The PDK used here is ASAP7 with modified .lib files: the timing, capacitance and power values were changed, while the .lef, .gds and wire RC files are unchanged. All results below are for the modified .lib, and differ from what the original PDK gives.

`config.mk`:
```
export PLATFORM = asap7
export DESIGN_NAME = a8_bus_master
export DESIGN_NICKNAME = d
export VERILOG_FILES = /design/src/rtl/a8_bus_master.sv
export SDC_FILE = /design/constraint.sdc
export NUM_CORES = 1
export LEC_CHECK = 0
export BC_NLDM_LIB_FILES = /design/modified/asap7sc7p5t_AO_RVT_FF_nldm_211120.lib /design/modified/asap7sc7p5t_INVBUF_RVT_FF_nldm_220122.lib /design/modified/asap7sc7p5t_OA_RVT_FF_nldm_211120.lib /design/modified/asap7sc7p5t_SIMPLE_RVT_FF_nldm_211120.lib /design/modified/asap7sc7p5t_SEQ_RVT_FF_nldm_220123.lib
export BUFFER_PORTS_ARGS = -buffer_cell BUFx4_ASAP7_75t_R
export CAP_MARGIN = 20
export CORE_UTILIZATION = 44
export CORNER = BC
export DETAILED_ROUTE_END_ITERATION = 6
export PLACE_DENSITY = 0.67
export SETUP_SLACK_MARGIN = 40.0
export SYNTH_ARGS = -nofsm -noshare
export SYNTH_HDL_FRONTEND = slang
export SYNTH_SLANG_ARGS = --single-unit
```
`constraint.sdc`:
```
# times in ps, capacitances in fF
create_clock -name clk200 -period 370 [get_ports clk200]
set_input_delay 18.5 -clock clk200 [delete_from_list [all_inputs] [get_ports clk200]]
set_output_delay 18.5 -clock clk200 [all_outputs]
set_load 2 [all_outputs]
```
`src/rtl/a8_bus_master.sv`:
```
// Atari 8-bit bus initiator: generates the phase-2 clock from clk200 and runs single-byte
// read/write cycles requested through a one-entry command holding register.
module a8_bus_master #(
  parameter int unsigned HALF_PERIOD = 58,        // clk200 cycles per a8_clk phase (4..255)
  parameter int unsigned DATA_DELAY  = 20,        // write-data drive delay after a8_clk rise
  parameter logic [15:0] IDLE_ADDR   = 16'h0000   // address shown during idle bus cycles
) (
  input  logic        clk200,
  input  logic        a8_rst_n,
  input  logic        cmd_valid,
  output logic        cmd_ready,
  input  logic        cmd_rw_n,
  input  logic [15:0] cmd_addr,
  input  logic [7:0]  cmd_wdata,
  output logic        resp_valid,
  output logic        resp_rw_n,
  output logic [7:0]  resp_rdata,
  output logic        a8_clk,
  output logic [15:0] a8_addr,
  output logic        a8_rw_n,
  output logic [7:0]  a8_data_out,
  output logic        a8_data_oe,
  input  logic [7:0]  a8_data_in
);

  logic [7:0]  phase_q, phase_d;
  logic        clk_q, clk_d;
  logic        hold_full_q, hold_full_d;
  logic        hold_rw_n_q, hold_rw_n_d;
  logic [15:0] hold_addr_q, hold_addr_d;
  logic [7:0]  hold_wdata_q, hold_wdata_d;
  logic        act_valid_q, act_valid_d;
  logic [15:0] addr_q, addr_d;
  logic        rw_n_q, rw_n_d;
  logic [7:0]  dout_q, dout_d;
  logic        oe_q, oe_d;
  logic        resp_valid_q, resp_valid_d;
  logic        resp_rw_n_q, resp_rw_n_d;
  logic [7:0]  resp_rdata_q, resp_rdata_d;

  logic wrap, fall, accept;

  // Next-state: phase counter/clock, command holding, launch/complete at the a8_clk fall.
  always_comb begin
    wrap   = (phase_q == 8'(HALF_PERIOD - 1));
    fall   = wrap & clk_q;
    accept = cmd_valid & ~hold_full_q;

    phase_d      = wrap ? 8'd0 : phase_q + 8'd1;
    clk_d        = wrap ? ~clk_q : clk_q;
    hold_full_d  = hold_full_q;
    hold_rw_n_d  = hold_rw_n_q;
    hold_addr_d  = hold_addr_q;
    hold_wdata_d = hold_wdata_q;
    act_valid_d  = act_valid_q;
    addr_d       = addr_q;
    rw_n_d       = rw_n_q;
    dout_d       = dout_q;
    oe_d         = oe_q;
    resp_valid_d = 1'b0;
    resp_rw_n_d  = resp_rw_n_q;
    resp_rdata_d = resp_rdata_q;

    // The holding register empties at a fall; a command accepted on that same edge
    // (only possible when it was already empty) stays held for the following fall.
    if (fall && hold_full_q) hold_full_d = 1'b0;
    if (accept) begin
      hold_full_d  = 1'b1;
      hold_rw_n_d  = cmd_rw_n;
      hold_addr_d  = cmd_addr;
      hold_wdata_d = cmd_wdata;
    end

    if (fall) begin
      // Complete the cycle that is ending.
      if (act_valid_q) begin
        resp_valid_d = 1'b1;
        resp_rw_n_d  = rw_n_q;
        if (rw_n_q) resp_rdata_d = a8_data_in;
      end
      oe_d = 1'b0;
      // Launch the next cycle (or an idle one) on the same edge.
      if (hold_full_q) begin
        act_valid_d = 1'b1;
        addr_d      = hold_addr_q;
        rw_n_d      = hold_rw_n_q;
        dout_d      = hold_wdata_q;
      end else begin
        act_valid_d = 1'b0;
        addr_d      = IDLE_ADDR;
        rw_n_d      = 1'b1;
      end
    end else if (clk_d && (phase_d == 8'(DATA_DELAY)) && act_valid_q && !rw_n_q) begin
      // Comparing next-state values lets DATA_DELAY=0 assert on the rise edge itself.
      oe_d = 1'b1;
    end
  end

  // State registers with asynchronous reset; reset drops any held or in-flight command.
  always_ff @(posedge clk200 or negedge a8_rst_n) begin
    if (!a8_rst_n) begin
      phase_q      <= 8'd0;
      clk_q        <= 1'b0;
      hold_full_q  <= 1'b0;
      hold_rw_n_q  <= 1'b1;
      hold_addr_q  <= 16'h0000;
      hold_wdata_q <= 8'h00;
      act_valid_q  <= 1'b0;
      addr_q       <= IDLE_ADDR;
      rw_n_q       <= 1'b1;
      dout_q       <= 8'h00;
      oe_q         <= 1'b0;
      resp_valid_q <= 1'b0;
      resp_rw_n_q  <= 1'b1;
      resp_rdata_q <= 8'h00;
    end else begin
      phase_q      <= phase_d;
      clk_q        <= clk_d;
      hold_full_q  <= hold_full_d;
      hold_rw_n_q  <= hold_rw_n_d;
      hold_addr_q  <= hold_addr_d;
      hold_wdata_q <= hold_wdata_d;
      act_valid_q  <= act_valid_d;
      addr_q       <= addr_d;
      rw_n_q       <= rw_n_d;
      dout_q       <= dout_d;
      oe_q         <= oe_d;
      resp_valid_q <= resp_valid_d;
      resp_rw_n_q  <= resp_rw_n_d;
      resp_rdata_q <= resp_rdata_d;
    end
  end

  assign cmd_ready   = ~hold_full_q;
  assign resp_valid  = resp_valid_q;
  assign resp_rw_n   = resp_rw_n_q;
  assign resp_rdata  = resp_rdata_q;
  assign a8_clk      = clk_q;
  assign a8_addr     = addr_q;
  assign a8_rw_n     = rw_n_q;
  assign a8_data_out = dout_q;
  assign a8_data_oe  = oe_q;

endmodule
```
`asap7_excerpts/config.mk`:
```
# From asap7/config.mk (excerpt)
# The design's config.mk overrides what is set with ?=.
export DONT_USE_CELLS          = *x1p*_ASAP7* *xp*_ASAP7*
export DONT_USE_CELLS          += SDF* ICG*
export IO_PLACER_H             ?= M4
export IO_PLACER_V             ?= M5
export PLACE_DENSITY ?= 0.60
export MIN_ROUTING_LAYER       ?= M2
export MIN_CLK_ROUTING_LAYER   ?= M4
export MAX_ROUTING_LAYER       ?= M7
```
`asap7_excerpts/tech.lef`:
```
# From asap7/lef/asap7_tech_1x_201209.lef (excerpt)
LAYER M2
  TYPE ROUTING ;
  DIRECTION HORIZONTAL ;
  WIDTH 0.018 ;
  PITCH 0.045 0.036 ;
END M2
LAYER M3
  TYPE ROUTING ;
  DIRECTION VERTICAL ;
  PITCH 0.036 ;
  WIDTH 0.018 ;
END M3
LAYER M4
  TYPE ROUTING ;
  DIRECTION HORIZONTAL ;
  PITCH 0.048 ;
  WIDTH 0.024 ;
END M4
LAYER M5
  TYPE ROUTING ;
  DIRECTION VERTICAL ;
  PITCH 0.048 ;
  WIDTH 0.024 ;
END M5
LAYER M6
  TYPE ROUTING ;
  DIRECTION HORIZONTAL ;
  PITCH 0.064 ;
  WIDTH 0.032 ;
END M6
LAYER M7
  TYPE ROUTING ;
  DIRECTION VERTICAL ;
  PITCH 0.064 ;
  WIDTH 0.032 ;
  TYPE ROUTING ;
  DIRECTION VERTICAL ;
END M7
# From asap7/lef/asap7sc7p5t_28_R_1x_220121a.lef (excerpt)
SITE asap7sc7p5t
  CLASS CORE ;
  SIZE 0.054 BY 0.270 ;
END asap7sc7p5t
```
`asap7_excerpts/setRC.tcl`:
```
# From asap7/setRC.tcl (excerpt)
# Resistance in kohm and capacitance in fF, per um of wire. Final timing uses extracted values instead.
set_layer_rc -layer M2 -resistance 4.62311E-02 -capacitance 1.84542E-01
set_layer_rc -layer M3 -resistance 3.63251E-02 -capacitance 1.53955E-01
set_layer_rc -layer M4 -resistance 2.03083E-02 -capacitance 1.89434E-01
set_layer_rc -layer M5 -resistance 1.93005E-02 -capacitance 1.71593E-01
set_layer_rc -layer M6 -resistance 1.18619E-02 -capacitance 1.76146E-01
set_layer_rc -layer M7 -resistance 1.25311E-02 -capacitance 1.47030E-01
set_wire_rc -signal -resistance 3.23151E-02 -capacitance 1.73323E-01
set_wire_rc -clock -resistance 5.13971E-02 -capacitance 1.44549E-01
```
`asap7_excerpts/modified/cells.lib`:
```
/* Modified .lib (not the original ASAP7 values) */
/* Excerpt of the modified library that the flow read. It holds, for a selection of cell families,
   the type with the most instances after synthesis of run 1. It also covers part of the worst setup
   path after synthesis of run 1. Delay tables are given for some arcs of that path, cut to the rows
   and columns near its slews and loads. Further tables are examples, with their first few index
   points only. Units and nominal conditions, the same in each file, are given once. Other cells,
   attributes and tables are omitted. */
/* /design/modified/asap7sc7p5t_AO_RVT_FF_nldm_211120.lib (modified) */
library (asap7sc7p5t_AO_RVT_FF_nldm_211120) {
  delay_model : table_lookup;
  capacitive_load_unit (1,ff);
  leakage_power_unit : "1pW";
  time_unit : "1ps";
  voltage_unit : "1V";
  nom_voltage : 0.77;
  lu_table_template (delay_template_7x7_x1) {
    variable_1 : input_net_transition;
    variable_2 : total_output_net_capacitance;
  }
  power_lut_template (power_template_7x7_x1) {
    variable_1 : input_transition_time;
    variable_2 : total_output_net_capacitance;
  }
  cell (AO21x1_ASAP7_75t_R) {
    area : 0.08748;
    leakage_power () {
      value : 163.21;
    }
    pin (Y) {
      direction : output;
      function : "(A1 * A2) + (B)";
      timing () {
        related_pin : "A1";
        timing_sense : positive_unate;
        timing_type : combinational;
        cell_rise (delay_template_7x7_x1) {
          index_1 ("5, 10, 20");
          index_2 ("0.72, 1.44, 2.88");
          values ( \
            "16.2433, 19.2398, 24.607", \
            "17.3998, 20.4013, 25.7614", \
            "19.3148, 22.3711, 27.7882" \
          );
        }
      }
      internal_power () {
        related_pin : "B";
        when : "(!A1 * !A2)";
        rise_power (power_template_7x7_x1) {
          index_1 ("5, 10");
          index_2 ("0.72, 1.44");
          values ( \
            "0.0996504, 0.104338", \
            "0.0948656, 0.0987232" \
          );
        }
      }
    }
    pin (A1) {
      direction : input;
      capacitance : 0.527007;
    }
    pin (A2) {
      direction : input;
      capacitance : 0.539047;
    }
    pin (B) {
      direction : input;
      capacitance : 0.539294;
    }
  }
}
/* /design/modified/asap7sc7p5t_INVBUF_RVT_FF_nldm_220122.lib (modified) */
library (asap7sc7p5t_INVBUF_RVT_FF_nldm_211120) {
  lu_table_template (delay_template_7x7_x1) {
    variable_1 : input_net_transition;
    variable_2 : total_output_net_capacitance;
  }
  power_lut_template (power_template_7x7_x1) {
    variable_1 : input_transition_time;
    variable_2 : total_output_net_capacitance;
  }
  cell (BUFx2_ASAP7_75t_R) {
    area : 0.0729;
    leakage_power () {
      value : 166.129;
    }
    pin (Y) {
      direction : output;
      function : "A";
      timing () {
        related_pin : "A";
        timing_sense : positive_unate;
        timing_type : combinational;
        cell_rise (delay_template_7x7_x1) {
          index_1 ("5, 10");
          index_2 ("1.44, 2.88, 5.76, 11.52");
          values ( \
            "13.4747, 15.9031, 20.2092, 28.3572", \
            "15.0938, 17.516, 21.8248, 29.9713" \
          );
        }
      }
    }
    pin (A) {
      direction : input;
      capacitance : 0.502027;
    }
  }
  cell (INVx1_ASAP7_75t_R) {
    area : 0.04374;
    leakage_power () {
      value : 63.6016;
    }
    pin (Y) {
      direction : output;
      function : "!A";
      timing () {
        related_pin : "A";
        timing_sense : negative_unate;
        timing_type : combinational;
        cell_rise (delay_template_7x7_x1) {
          index_1 ("10, 20, 40, 80");
          index_2 ("1.44, 2.88");
          values ( \
            "9.91282, 14.2247", \
            "13.0567, 18.164", \
            "17.3864, 24.228", \
            "23.4929, 32.6129" \
          );
        }
      }
      internal_power () {
        related_pin : "A";
        rise_power (power_template_7x7_x1) {
          index_1 ("5, 10");
          index_2 ("0.72, 1.44, 2.88");
          values ( \
            "0.145186, 0.149528, 0.153091", \
            "0.139789, 0.142403, 0.145047" \
          );
        }
      }
    }
    pin (A) {
      direction : input;
      capacitance : 0.50595;
    }
  }
}
/* /design/modified/asap7sc7p5t_OA_RVT_FF_nldm_211120.lib (modified) */
library (asap7sc7p5t_OA_RVT_FF_nldm_211120) {
  lu_table_template (delay_template_7x7_x1) {
    variable_1 : input_net_transition;
    variable_2 : total_output_net_capacitance;
  }
  cell (OA21x2_ASAP7_75t_R) {
    area : 0.10206;
    leakage_power () {
      value : 304.27;
    }
    pin (Y) {
      direction : output;
      function : "(A1 * B) + (A2 * B)";
      timing () {
        related_pin : "A2";
        timing_sense : positive_unate;
        timing_type : combinational;
        cell_rise (delay_template_7x7_x1) {
          index_1 ("5, 10, 20");
          index_2 ("1.44, 2.88, 5.76");
          values ( \
            "19.0179, 22.1921, 27.6559", \
            "20.7408, 23.9145, 29.3721", \
            "24.1485, 27.314, 32.7741" \
          );
        }
      }
    }
    pin (A1) {
      direction : input;
      capacitance : 0.513236;
    }
    pin (A2) {
      direction : input;
      capacitance : 0.538247;
    }
    pin (B) {
      direction : input;
      capacitance : 0.528146;
    }
  }
}
/* /design/modified/asap7sc7p5t_SIMPLE_RVT_FF_nldm_211120.lib (modified) */
library (asap7sc7p5t_SIMPLE_RVT_FF_nldm_250407) {
  lu_table_template (delay_template_7x7) {
    variable_1 : input_net_transition;
    variable_2 : total_output_net_capacitance;
  }
  cell (AND3x1_ASAP7_75t_R) {
    area : 0.08748;
    cell_leakage_power : 127.675;
    leakage_power () {
      value : 127.675;
    }
    pin (Y) {
      direction : output;
      function : "(A * B * C)";
    }
    pin (A) {
      direction : input;
      capacitance : 0.470392;
    }
    pin (B) {
      direction : input;
      capacitance : 0.440962;
    }
    pin (C) {
      direction : input;
      capacitance : 0.4647;
    }
  }
  cell (AND4x1_ASAP7_75t_R) {
    area : 0.10206;
    pin (Y) {
      direction : output;
      function : "(A * B * C * D)";
      timing () {
        related_pin : "C";
        timing_sense : positive_unate;
        timing_type : combinational;
        cell_rise (delay_template_7x7) {
          index_1 ("10, 20");
          index_2 ("0.72, 1.44");
          values ( \
            "18.0234, 20.3918", \
            "19.2014, 21.5637" \
          );
        }
      }
    }
    pin (A) {
      direction : input;
      capacitance : 0.473465;
    }
    pin (B) {
      direction : input;
      capacitance : 0.441978;
    }
    pin (C) {
      direction : input;
      capacitance : 0.44072;
    }
    pin (D) {
      direction : input;
      capacitance : 0.45364;
    }
  }
  cell (AND4x2_ASAP7_75t_R) {
    area : 0.11664;
    pin (Y) {
      direction : output;
      function : "(A * B * C * D)";
      timing () {
        related_pin : "B";
        timing_sense : positive_unate;
        timing_type : combinational;
        cell_rise (delay_template_7x7) {
          index_1 ("20, 40");
          index_2 ("1.44, 2.88");
          values ( \
            "22.9932, 25.6714", \
            "26.0676, 28.7962" \
          );
        }
      }
    }
    pin (A) {
      direction : input;
      capacitance : 0.472931;
    }
    pin (B) {
      direction : input;
      capacitance : 0.441822;
    }
    pin (C) {
      direction : input;
      capacitance : 0.440184;
    }
    pin (D) {
      direction : input;
      capacitance : 0.452951;
    }
  }
  cell (NAND2x1_ASAP7_75t_R) {
    area : 0.08748;
    cell_leakage_power : 142.394;
    leakage_power () {
      value : 142.394;
    }
    pin (Y) {
      direction : output;
      function : "(!A) + (!B)";
      timing () {
        related_pin : "A";
        timing_sense : negative_unate;
        timing_type : combinational;
        cell_rise (delay_template_7x7) {
          index_1 ("5, 10, 20");
          index_2 ("0.72, 1.44");
          values ( \
            "8.91818, 11.2208", \
            "10.8031, 13.1194", \
            "14.1384, 16.8945" \
          );
        }
      }
    }
    pin (A) {
      direction : input;
      capacitance : 1.03582;
    }
    pin (B) {
      direction : input;
      capacitance : 1.03733;
    }
  }
  cell (NOR2x1_ASAP7_75t_R) {
    area : 0.08748;
    cell_leakage_power : 96.7918;
    leakage_power () {
      value : 96.7918;
    }
    pin (Y) {
      direction : output;
      function : "(!A * !B)";
      timing () {
        related_pin : "A";
        timing_sense : negative_unate;
        timing_type : combinational;
        cell_rise (delay_template_7x7) {
          index_1 ("5, 10");
          index_2 ("0.72, 1.44");
          values ( \
            "5.4229, 6.93272", \
            "6.39697, 7.95498" \
          );
        }
      }
    }
    pin (A) {
      direction : input;
      capacitance : 1.12212;
    }
    pin (B) {
      direction : input;
      capacitance : 1.13732;
    }
  }
  cell (OR5x1_ASAP7_75t_R) {
    area : 0.11664;
    cell_leakage_power : 78.0473;
    leakage_power () {
      value : 78.0473;
    }
    pin (Y) {
      direction : output;
      function : "(A) + (B) + (C) + (D) + (E)";
      timing () {
        related_pin : "A";
        timing_sense : positive_unate;
        timing_type : combinational;
        cell_rise (delay_template_7x7) {
          index_1 ("5, 10, 20");
          index_2 ("0.72, 1.44, 2.88");
          values ( \
            "8.98761, 10.5934, 13.5074", \
            "10.1265, 11.732, 14.6531", \
            "12.0104, 13.6332, 16.5659" \
          );
        }
      }
    }
    pin (A) {
      direction : input;
      capacitance : 0.459545;
    }
    pin (B) {
      direction : input;
      capacitance : 0.423207;
    }
    pin (C) {
      direction : input;
      capacitance : 0.421584;
    }
    pin (D) {
      direction : input;
      capacitance : 0.421913;
    }
    pin (E) {
      direction : input;
      capacitance : 0.454936;
    }
  }
  cell (TIEHIx1_ASAP7_75t_R) {
    area : 0.04374;
    cell_leakage_power : 1.27132;
    leakage_power () {
      value : 1.27132;
    }
    pin (H) {
      direction : output;
      function : "1";
    }
  }
  cell (XNOR2x2_ASAP7_75t_R) {
    area : 0.16038;
    cell_leakage_power : 189.869;
    leakage_power () {
      value : 189.869;
    }
    pin (Y) {
      direction : output;
      function : "(A * B) + (!A * !B)";
      timing () {
        related_pin : "A";
        timing_sense : non_unate;
        timing_type : combinational;
        cell_rise (delay_template_7x7) {
          index_1 ("5, 10");
          index_2 ("1.44, 2.88, 5.76");
          values ( \
            "17.2103, 19.0922, 22.471", \
            "18.1693, 20.0557, 23.4311" \
          );
        }
      }
    }
    pin (A) {
      direction : input;
      capacitance : 0.844147;
    }
    pin (B) {
      direction : input;
      capacitance : 0.791185;
    }
  }
}
/* /design/modified/asap7sc7p5t_SEQ_RVT_FF_nldm_220123.lib (modified) */
library (asap7sc7p5t_SEQ_RVT_FF_nldm_220123) {
  lu_table_template (delay_template_7x7) {
    variable_1 : input_net_transition;
    variable_2 : total_output_net_capacitance;
  }
  power_lut_template (passive_power_template_7x1) {
    variable_1 : input_transition_time;
  }
  cell (DFFASRHQNx1_ASAP7_75t_R) {
    area : 0.37908;
    leakage_power () {
      value : 518.625;
    }
    pin (QN) {
      direction : output;
      function : "IQN";
      timing () {
        related_pin : "CLK";
        timing_sense : non_unate;
        timing_type : rising_edge;
        cell_fall (delay_template_7x7) {
          index_1 ("5, 10");
          index_2 ("1.44, 2.88, 5.76, 11.52");
          values ( \
            "35.9922, 41.6134, 50.187, 64.0139", \
            "37.3603, 42.9821, 51.5532, 65.3795" \
          );
        }
      }
    }
    pin (CLK) {
      direction : input;
      capacitance : 0.422648;
      internal_power () {
        when : "(!D * !RESETN * !SETN * !QN)";
        rise_power (passive_power_template_7x1) {
          index_1 ("5, 10");
          values ( \
            "0.30105, 0.296694" \
          );
        }
      }
    }
    pin (D) {
      direction : input;
      capacitance : 0.52368;
    }
    pin (RESETN) {
      direction : input;
      capacitance : 0.674444;
    }
    pin (SETN) {
      direction : input;
      capacitance : 0.978146;
    }
    ff (IQN,IQNN) {
      clear : "!SETN";
      clocked_on : "CLK";
      next_state : "!D";
      preset : "!RESETN";
    }
  }
}
```
# results with the modified .lib
## Yosys cells after proc, flatten, opt, wreduce, memory -nomap -nowiden

Index checks and enable logic that the tools add are counted.

| word-level totals | value |
|---|---|
| logic and storage cells | 42 |
| register bits after elaboration | 72 |
| input port bits | 36 |
| output and inout port bits | 38 |

| operators by class | value |
|---|---|
| multiplexer cells | 11 |
| equality and inequality tests | 2 |
| bitwise operators | 4 |
| reductions and logical operators | 10 |
| add/subtract/negate cells | 1 |

Operators by type and width:

| cell | number |
|---|---|
| 16-bit two-way mux | 1 |
| 1-bit two-way mux | 9 |
| 8-bit by 1-bit adder with 8-bit output, second input constant | 1 |
| 8-bit by 5-bit == test with 1-bit output, second input constant | 1 |
| 8-bit by 6-bit == test with 1-bit output, second input constant | 1 |
| 8-bit two-way mux | 1 |
| 1-bit logical AND | 4 |
| 2-bit AND reduction | 2 |
| 2-bit nonzero test | 2 |
| 3-bit AND reduction | 1 |
| 1-bit bitwise AND | 2 |
| 1-bit NOT | 2 |
| 1-bit logical NOT | 1 |

## Logic depth before layout (Yosys ltp)

Gate-level depths: netlist of run 1.

| depth | value |
|---|---|
| depth in word-level cells | 8 |
| depth in mapped cells | 6 |
| gate-level depth less buffers | 4 |

## Worst setup path before layout of run 1

OpenSTA, ideal clock, no wires.

| timing path | value |
|---|---|
| path kind | reg2reg |
| from | register phase_q[4] |
| to | register dout_q[0] (netlist: a8_data_out[0]) |
| cell stages (with the launch flop) | 6 |
| required time | 356.9 ps |
| period minus slack after synthesis | 157.5 ps |
| path buffers | 1 |
| arrival time | 144.4 ps |
| slack | 212.5 ps |
| setup time | 13.1 ps |
| cell sequence | DFFASRHQNx1 > INVx1 > AND4x2 > AND4x1 > BUFx2 > OA21x2 |

| between the ends | value |
|---|---|
| longest elaborated chain between the ends | 3 |

RTL lines:

| what | RTL line | text |
|---|---|---|
| from (decl) | 26 | `logic [7:0] phase_q, phase_d;` |
| from (signal assigned) | 117 | `phase_q <= phase_d;` |
| 8-bit by 6-bit == test with 1-bit output | 45 | `wrap = (phase_q == 8'(HALF_PERIOD - 1));` |
| 1-bit bitwise AND | 46 | `fall = wrap & clk_q;` |
| 2-bit AND reduction (no source line) | - |  |
| to (signal assigned) | 126 | `dout_q <= dout_d;` |
| to (decl) | 35 | `logic [7:0] dout_q, dout_d;` |

Every way passes these cells.
A chain may end at the register's enable or synchronous reset.

## Final worst setup path of run 1

| timing path | value |
|---|---|
| from | register clk_q (netlist: a8_clk) |
| to | register addr_q[13] (netlist: a8_addr[13]) |

| between the ends | value |
|---|---|
| longest elaborated chain between the ends | 1 |

RTL lines:

| what | RTL line | text |
|---|---|---|
| from (decl) | 27 | `logic clk_q, clk_d;` |
| from (signal assigned) | 118 | `clk_q <= clk_d;` |
| 1-bit bitwise AND | 46 |  |
| to (signal assigned) | 124 | `addr_q <= addr_d;` |
| to (decl) | 33 | `logic [15:0] addr_q, addr_d;` |

Every way passes these cells.

## The excerpt's cells in the synthesized netlist of run 1

Instances and area:

| cell type | number | area of all instances (um2) |
|---|---|---|
| DFFASRHQNx1 | 72 | 27.294 |
| INVx1 | 52 | 2.274 |
| AO21x1 | 27 | 2.362 |
| NOR2x1 | 21 | 1.837 |
| OA21x2 | 18 | 1.837 |
| OR5x1 | 15 | 1.750 |
| AND3x1 | 10 | 0.875 |
| BUFx2 | 9 | 0.656 |
| NAND2x1 | 5 | 0.437 |
| XNOR2x2 | 2 | 0.321 |
| AND4x1 | 2 | 0.204 |
| AND4x2 | 1 | 0.117 |
| TIEHIx1 | 1 | 0.044 |
| types not in the excerpt (18) | 51 | 6.517 |
| all cells | 286 | 46.525 |

## Worst setup path after synthesis of run 1, arc by arc

OpenSTA, ideal clock, no wires.

| launch | value |
|---|---|
| path kind | reg2reg |
| clock arrival at the launching flip-flop | 0.0 ps |

Arcs:

| cell type | pins | edge in and out | slew at the input (ps) | fanout | load (fF) | cell delay (ps) | arrival at the output (ps) |
|---|---|---|---|---|---|---|---|
| DFFASRHQNx1 | CLK -> QN | rise -> fall | 0.0 | 5 | 3.12 | 41.0 | 41.0 |
| INVx1 | A -> Y | fall -> rise | 24.9 | 4 | 2.40 | 17.8 | 58.8 |
| AND4x2 | B -> Y | rise -> rise | 22.7 | 5 | 2.67 | 25.7 | 84.5 |
| AND4x1 | C -> Y | rise -> rise | 13.1 | 1 | 0.50 | 17.7 | 102.1 |
| BUFx2 | A -> Y | rise -> rise | 7.8 | 9 | 5.24 | 20.3 | 122.5 |
| OA21x2 | A2 -> Y | rise -> rise | 19.4 | 1 | 0.52 | 21.9 | 144.4 |

| at the end point | value |
|---|---|
| arrival time | 144.4 ps |
| required time | 356.9 ps |
| slack | 212.5 ps |

# results with the modified .lib
==> results.json, run 1 <==
{
  "r2r_cells": 3,
  "min_period_ps": 199,
  "hold_path_class": "input pin to flip-flop",
  "clockRootBuffer": "BUFx2",
  "dr.first_iter.drc_count": 84,
  "worst_pin_slew_ps": 139,
  "core_sq_um": 102,
  "cts_resized": 0,
  "cp_data_arrival_time_ps": 237,
  "slew_violations": 0,
  "async_reset_ff_share_pct": 100,
  "synth_area_per_cell_sq_um": 0.163,
  "critPathRequiredTime_ps": 409,
  "grt_pass1_vias": 2964,
  "p_leak_nw": 62.0,
  "clk_pin_slew_ps": 21,
  "clk_path_buf_depth": 2,
  "synth_cells": 286,
  "wl_per_cell_um": 1.65,
  "max-vdd-ir-drop_v": 0.00277,
  "tns_ps": 0,
  "power-per-cell-area_mw_per_mm2": 7050,
  "fillers": 567,
  "crit_path_top_delay_cell": "DFFASRHQNx1",
  "setup_ws_ps": 171,
  "dpl-instance-area_sq_um": 57.3,
  "htree_levels": 3,
  "grt_pass1_wl_mm": 1.40,
  "maxCapViolCount": 0,
  "dieArea_sq_um": 151,
  "die_x_um": 12.3,
  "antenna_cells": 0,
  "hold_path_depth": 2,
  "startpoint_type": "flip-flop",
  "finalInstanceArea_sq_um": 60.5,
  "clock_sinks": 72,
  "fin_worst_skew_ps": 2.86,
  "outcome": "finished, final reports clean",
  "cts_buffers": 9,
  "critical_path_class": "flip-flop to flip-flop",
  "end_kind": "flip-flop",
  "cts_tree": "done",
  "dp_slack_ps": 177,
  "critPathMaxFanout": 20,
  "yosys_most_used_dff": "DFFASRHQNx1",
  "finalSetupViolCount": 0,
  "gp_congestion": 0.504,
  "ys_ff_latch": 72,
  "rsz0062_at_grt": "no",
  "critical_path.cell_chain": "INVx1, AND3x1, OAI22x1",
  "critPathMaxStageDelay_ps": 69,
  "relSlewSlack_pct": 56.6,
  "portBuffers": 73,
  "row_count": 37,
  "start_util_pct": 45.6,
  "fmax_mhz": 5030,
  "fin_util_pct": 59.3,
  "drc": 0,
  "ios": 74,
  "vias": 3163,
  "hold_ws_ps": 4.89,
  "fp.dieH_um": 12.3,
  "ant_nets": 0,
  "drive_gt1_share_pct": 32.5,
  "grt_use_total_pct": 7.25,
  "drtPass1Iterations": 4,
  "post-route-period-util_pct": 53.7,
  "overflow": 0,
  "mappedNetlistArea_sq_um": 46.5,
  "grt_start_max_net_pins": 73,
  "clk_latency_ps": 45,
  "nets": 485,
  "viasPerCell": 6.01,
  "seq_area_frac_synth_pct": 58.7,
  "synth_warnings": 1,
  "synth_cell_type_count": 31,
  "final-hold-violation-count": 0,
  "dp_hpwl_um": 606,
  "drt_wl_total_um": 870,
  "area_growth_pct": 30.0
}
[power breakdown]
part           internal [mW]  switching [mW]  total, mW  leakage [nW]
registers              0.186         0.00948      0.196          21.0
logic                 0.0333          0.0218     0.0552          39.2
clock network         0.0940          0.0819      0.176          1.79
[critical path, delay by kind of cell, from the launching register on]
family,cells,cell delay (ps)
and+or+nand+nor,1,66
buffers and inverters,1,32
AOI/OAI and AO/OA,1,22
DFF,1,69
[area by class of cell]
type / count / area [sq um] / area share [%]
Inverter: 53 / 2.33 / 3.86
Tie cell: 72 / 3.15 / 5.21
Clock buffer: 14 / 1.33 / 2.19
Sequential cell: 72 / 27.3 / 45.1
Multi-Input combinational cell: 142 / 14.9 / 24.6
Tap cell: 74 / 2.16 / 3.57
Timing Repair Buffer: 99 / 9.35 / 15.4
[synth_stat cells (4+ instances only)]
library cell  instances  area [sq um]
AND2x2                4         0.350
AND3x1               10         0.875
AO21x1               27          2.36
BUFx2                 9         0.656
BUFx3                 4         0.350
DFFASRHQNx1          72          27.3
INVx1                52          2.27
NAND2x1               5         0.437
NOR2x1               21          1.84
OA21x2               18          1.84
OAI22x1              17          2.48
OR3x1                 4         0.350
OR5x1                15          1.75
[per-layer routing]
metal,up-vias,wire length [um],track usage [%],share of wire (%)
M5,0,38,2.97,4.4
M1,1213,-,-,-
M3,175,408,13.5,47
M6,0,0,0,0
M4,46,83,2.58,9.5
M2,1729,340,16.9,39
M7,-,0,0,0
[layout by cell type (no fill, tap or decap), types with 2 or more instances in the layout]
cell         count
AND5x1           3
NOR2x1          21
BUFx8            3
OR3x1            4
AND2x2           4
NAND2x1          5
TIEHIx1         72
AND3x1          10
BUFx4           73
OAI22x1         17
DFFASRHQNx1     72
OR4x2            2
OR5x1           15
XNOR2x2          2
BUFx2           37
AND4x1           2
OR4x1            2
INVx1           52
XOR2x2           2
AO21x1          27
OA21x2          18
[timing repair]
item / CTS / global route
endpoints found under the hold margin: 30 / 7
endpoints found under the setup margin: 0 / 0
setup buffers: 0 / 0
hold buffers: 19 / 7
[per-stage QoR]
stage	std cells	total power [mW]
global placement	486	0.249
global route	526	0.443
finish	526	0.427
floorplan	357	0.226
CTS	519	0.427
detailed placement	486	0.249
[state kept, by name, summed over array words and instances (netlist names)]
signal        count
hold_full_q       1
resp_valid        1
a8_data_oe        1
a8_addr          16
hold_wdata_q      8
a8_data_out       8
hold_rw_n_q       1
a8_clk            1
resp_rdata        8
resp_rw_n         1
hold_addr_q      16
phase_q           8
a8_rw_n           1
act_valid_q       1
[worst paths after layout]
kind                                 start     endpoint  slack (ps)
setup reg to reg                    a8_clk  a8_addr[13]         171
hold / removal                   cmd_valid  hold_full_q           5
hold reg to reg            hold_addr_q[11]  a8_addr[11]          35
min in group asynchronous         a8_rst_n   phase_q[7]           7
max in group asynchronous         a8_rst_n    resp_rw_n         298
setup / recovery                    a8_clk  a8_addr[13]         171
[kinds of logic after synthesis]
kind of cell    count (synthesis)  share of synthesized area (%)
flops                          72                           58.7
simple gates                   71                           14.9
buf+inv                        71                           9.24
compound gates                 67                           15.7
xor+xnor                        4                           1.38
other cells                     1                         0.0940
No activity file was read; power rests on OpenSTA's default activity.
==> inputs of run 2 (changes only) <==
==> constraint.sdc (replaced) <==
# times in ps, capacitances in fF
create_clock -name clk200 -period 200 [get_ports clk200]
set_input_delay 10 -clock clk200 [delete_from_list [all_inputs] [get_ports clk200]]
set_output_delay 10 -clock clk200 [all_outputs]
set_load 2 [all_outputs]
# results with the modified .lib
==> run 2 against run 1 <==
  * Cell area is 8.7% higher
  * Maximum frequency rose by 27%
  * Flip-flop and latch count is the same
  * Setup slack worse by 130 ps
  * Register-to-register slack worse by 130 ps
  * Critical path type unchanged
==> results.json, run 2 (synthesis gave the netlist of run 1 again) <==
{
  "worst_pin_slew_ps": 160,
  "cp_data_arrival_time_ps": 191,
  "crit_start": "phase_q[6]",
  "drc": 0,
  "final-hold-violation-count": 0,
  "startpoint_type": "flip-flop",
  "overflow": 0,
  "clkPwrFrac_pct": 45.2,
  "start_util_pct": 45.6,
  "end_kind": "flip-flop",
  "critPathRequiredTime_ps": 234,
  "r2r-end": "a8_addr[5]",
  "p_sw_mw": 0.234,
  "critPathCapture": "a8_addr[5]",
  "grt_pass1_vias": 3269,
  "nets": 541,
  "crit_path_top_delay_cell": "DFFASRHQNx1",
  "drtPass1Iterations": 4,
  "switching_share_pct": 26.7,
  "ios": 74,
  "clk_path_buf_depth": 2,
  "pwr-share-seq_pct": 41.2,
  "clk_latency_ps": 47,
  "dp_hpwl_um": 633,
  "min_period_ps": 157,
  "drive_gt1_share_pct": 40.8,
  "fin_worst_skew_ps": 3.58,
  "gr-usage-m4_pct": 2.61,
  "grt_pass1_wl_mm": 1.54,
  "max-vdd-ir-drop_v": 0.00581,
  "r2r_slack_ps": 43,
  "grtUsagem2_pct": 17.4,
  "cts_tree": "done",
  "r2r_cells": 5,
  "cts_buffers": 9,
  "critPathMaxFanout": 8,
  "critical_path_class": "flip-flop to flip-flop",
  "clockRootBuffer": "BUFx2",
  "hold_path_class": "input pin to flip-flop",
  "pwr-share-comb_pct": 13.5,
  "row_count": 37,
  "crit_family": "simple AND/OR/NAND/NOR gates",
  "clk_pin_slew_ps": 24,
  "reg2reg_from": "phase_q[6]",
  "maxCapViolCount": 0,
  "viasPerCell": 6.03,
  "final_cell_mix": "73 x BUFx2, 73 x BUFx4, 72 x DFFASRHQNx1, 72 x TIEHIx1, 52 x INVx1",
  "tns_ps": 0,
  "critPathMaxStageDelay_ps": 46,
  "fin_util_pct": 64.5,
  "path_buf_inv": 1,
  "fmax_mhz": 6380,
  "p_int_mw": 0.643,
  "vias": 3522,
  "wl_per_cell_um": 1.63,
  "use_m3_pct": 16.1,
  "path_depth": 5,
  "slew_violations": 0,
  "outcome": "finished, final reports clean",
  "fp.dieH_um": 12.3,
  "top_usage_layer": "M2",
  "relSlewSlack_pct": 49.8,
  "htree_levels": 3,
  "p_leak_nw": 72.2,
  "critical_path.cell_chain": "NAND2x1, OR3x4, OR4x2, BUFx6f, OAI22x1",
  "grt_start_max_net_pins": 53,
  "power-per-cell-area_mw_per_mm2": 13300,
  "drt_wl_total_um": 954,
  "gp_congestion": 0.507,
  "ant_nets": 0,
  "post-route-period-util_pct": 78.3,
  "dr.first_iter.drc_count": 90,
  "clock_sinks": 72,
  "area_growth_pct": 41.3,
  "die_x_um": 12.3,
  "finalSetupViolCount": 0,
  "rsz0062_at_grt": "no",
  "grt_use_total_pct": 8.01,
  "dieArea_sq_um": 151,
  "core_sq_um": 102,
  "antenna_cells": 0,
  "portBuffers": 73
}
[run 2: cell types whose count changed in the layout (fill, tap and decap cells not counted), moves of 2 or more]
cell / before / now
INVx4: 0 / 2
BUFx3: 0 / 14
BUFx12: 0 / 2
BUFx6f: 0 / 3
BUFx2: 37 / 73
[run 2: power groups by stage]
| stage | logic (mW) | clock network (mW) | registers, mW |
|---|---|---|---|
| 2_1_floorplan | 0.0475 | 0 | 0.371 |
| 3_3_place_gp | 0.0887 | 0 | 0.372 |
| 3_5_place_dp | 0.0891 | 0 | 0.372 |
| 4_1_cts | 0.118 | 0.400 | 0.362 |
| 5_1_grt | 0.125 | 0.417 | 0.363 |
| 6_report | 0.119 | 0.397 | 0.362 |
[run 2: what timing repair did]
| item | 4_1_cts | 5_1_grt |
|---|---|---|
| resized for setup | 8 | 4 |
| pin swaps | 0 | 0 |
| hold endpoints to repair | 89 | 0 |
| setup endpoints to repair | 35 | 32 |
| setup buffers | 8 | 1 |
| hold buffers | 64 | 0 |
| gates cloned | 2 | 0 |
[run 2: per-layer routing]
layer  wire length (um)  part of all wire, %
M7                    0                    0
M6                    0                    0
M5                   41                  4.3
M4                   85                  8.9
M3                  472                   49
M2                  354                   37
[run 2: worst min path at each step]
stage	startpoint	to	slack [ps]	cells after the start
after floorplan	a8_rst_n	a8_rw_n	-13	0
after global placement	a8_rst_n	hold_addr_q[1]	33	1
after detailed placement	a8_rst_n	a8_data_oe	34	1
after CTS	cmd_valid	hold_full_q	4	3
after global routing	cmd_valid	hold_full_q	3	3
final	cmd_valid	hold_full_q	7	3
[run 2: worst reg2reg max path, stage delays in order, from the launching register on]
cell and delay, ps:
DFFASRHQNx1 46, NAND2x1 12, OR3x4 25, OR4x2 28
BUFx6f 20, OAI22x1 14
[run 2: layout make-up]
| class | count | area (sq um) |
|---|---|---|
| Clock buffer | 13 | 1.47 |
| Clock inverter | 3 | 0.277 |
| Fill cell | 543 | 36.2 |
| Inverter | 53 | 2.33 |
| Multi-Input combinational cell | 142 | 15.1 |
| Sequential cell | 72 | 27.3 |
| Tap cell | 74 | 2.16 |
| Tie cell | 72 | 3.15 |
| Timing Repair Buffer | 155 | 13.9 |
[run 2: per-stage QoR]
stage / hold WS [ps] / total power [mW] / cell area [sq um] / cells / setup WS, ps
2_1_floorplan: -13.0 / 0.418 / 49.6 / 357 / 42.5
5_1_grt: 2.88 / 0.906 / 65.7 / 584 / 40.5
3_5_place_dp: 34.4 / 0.461 / 57.9 / 493 / 27.7
3_3_place_gp: 32.5 / 0.461 / 57.9 / 493 / 31.7
6_report: 6.51 / 0.877 / 65.7 / 584 / 43.4
4_1_cts: 4.20 / 0.879 / 65.5 / 583 / 40.9
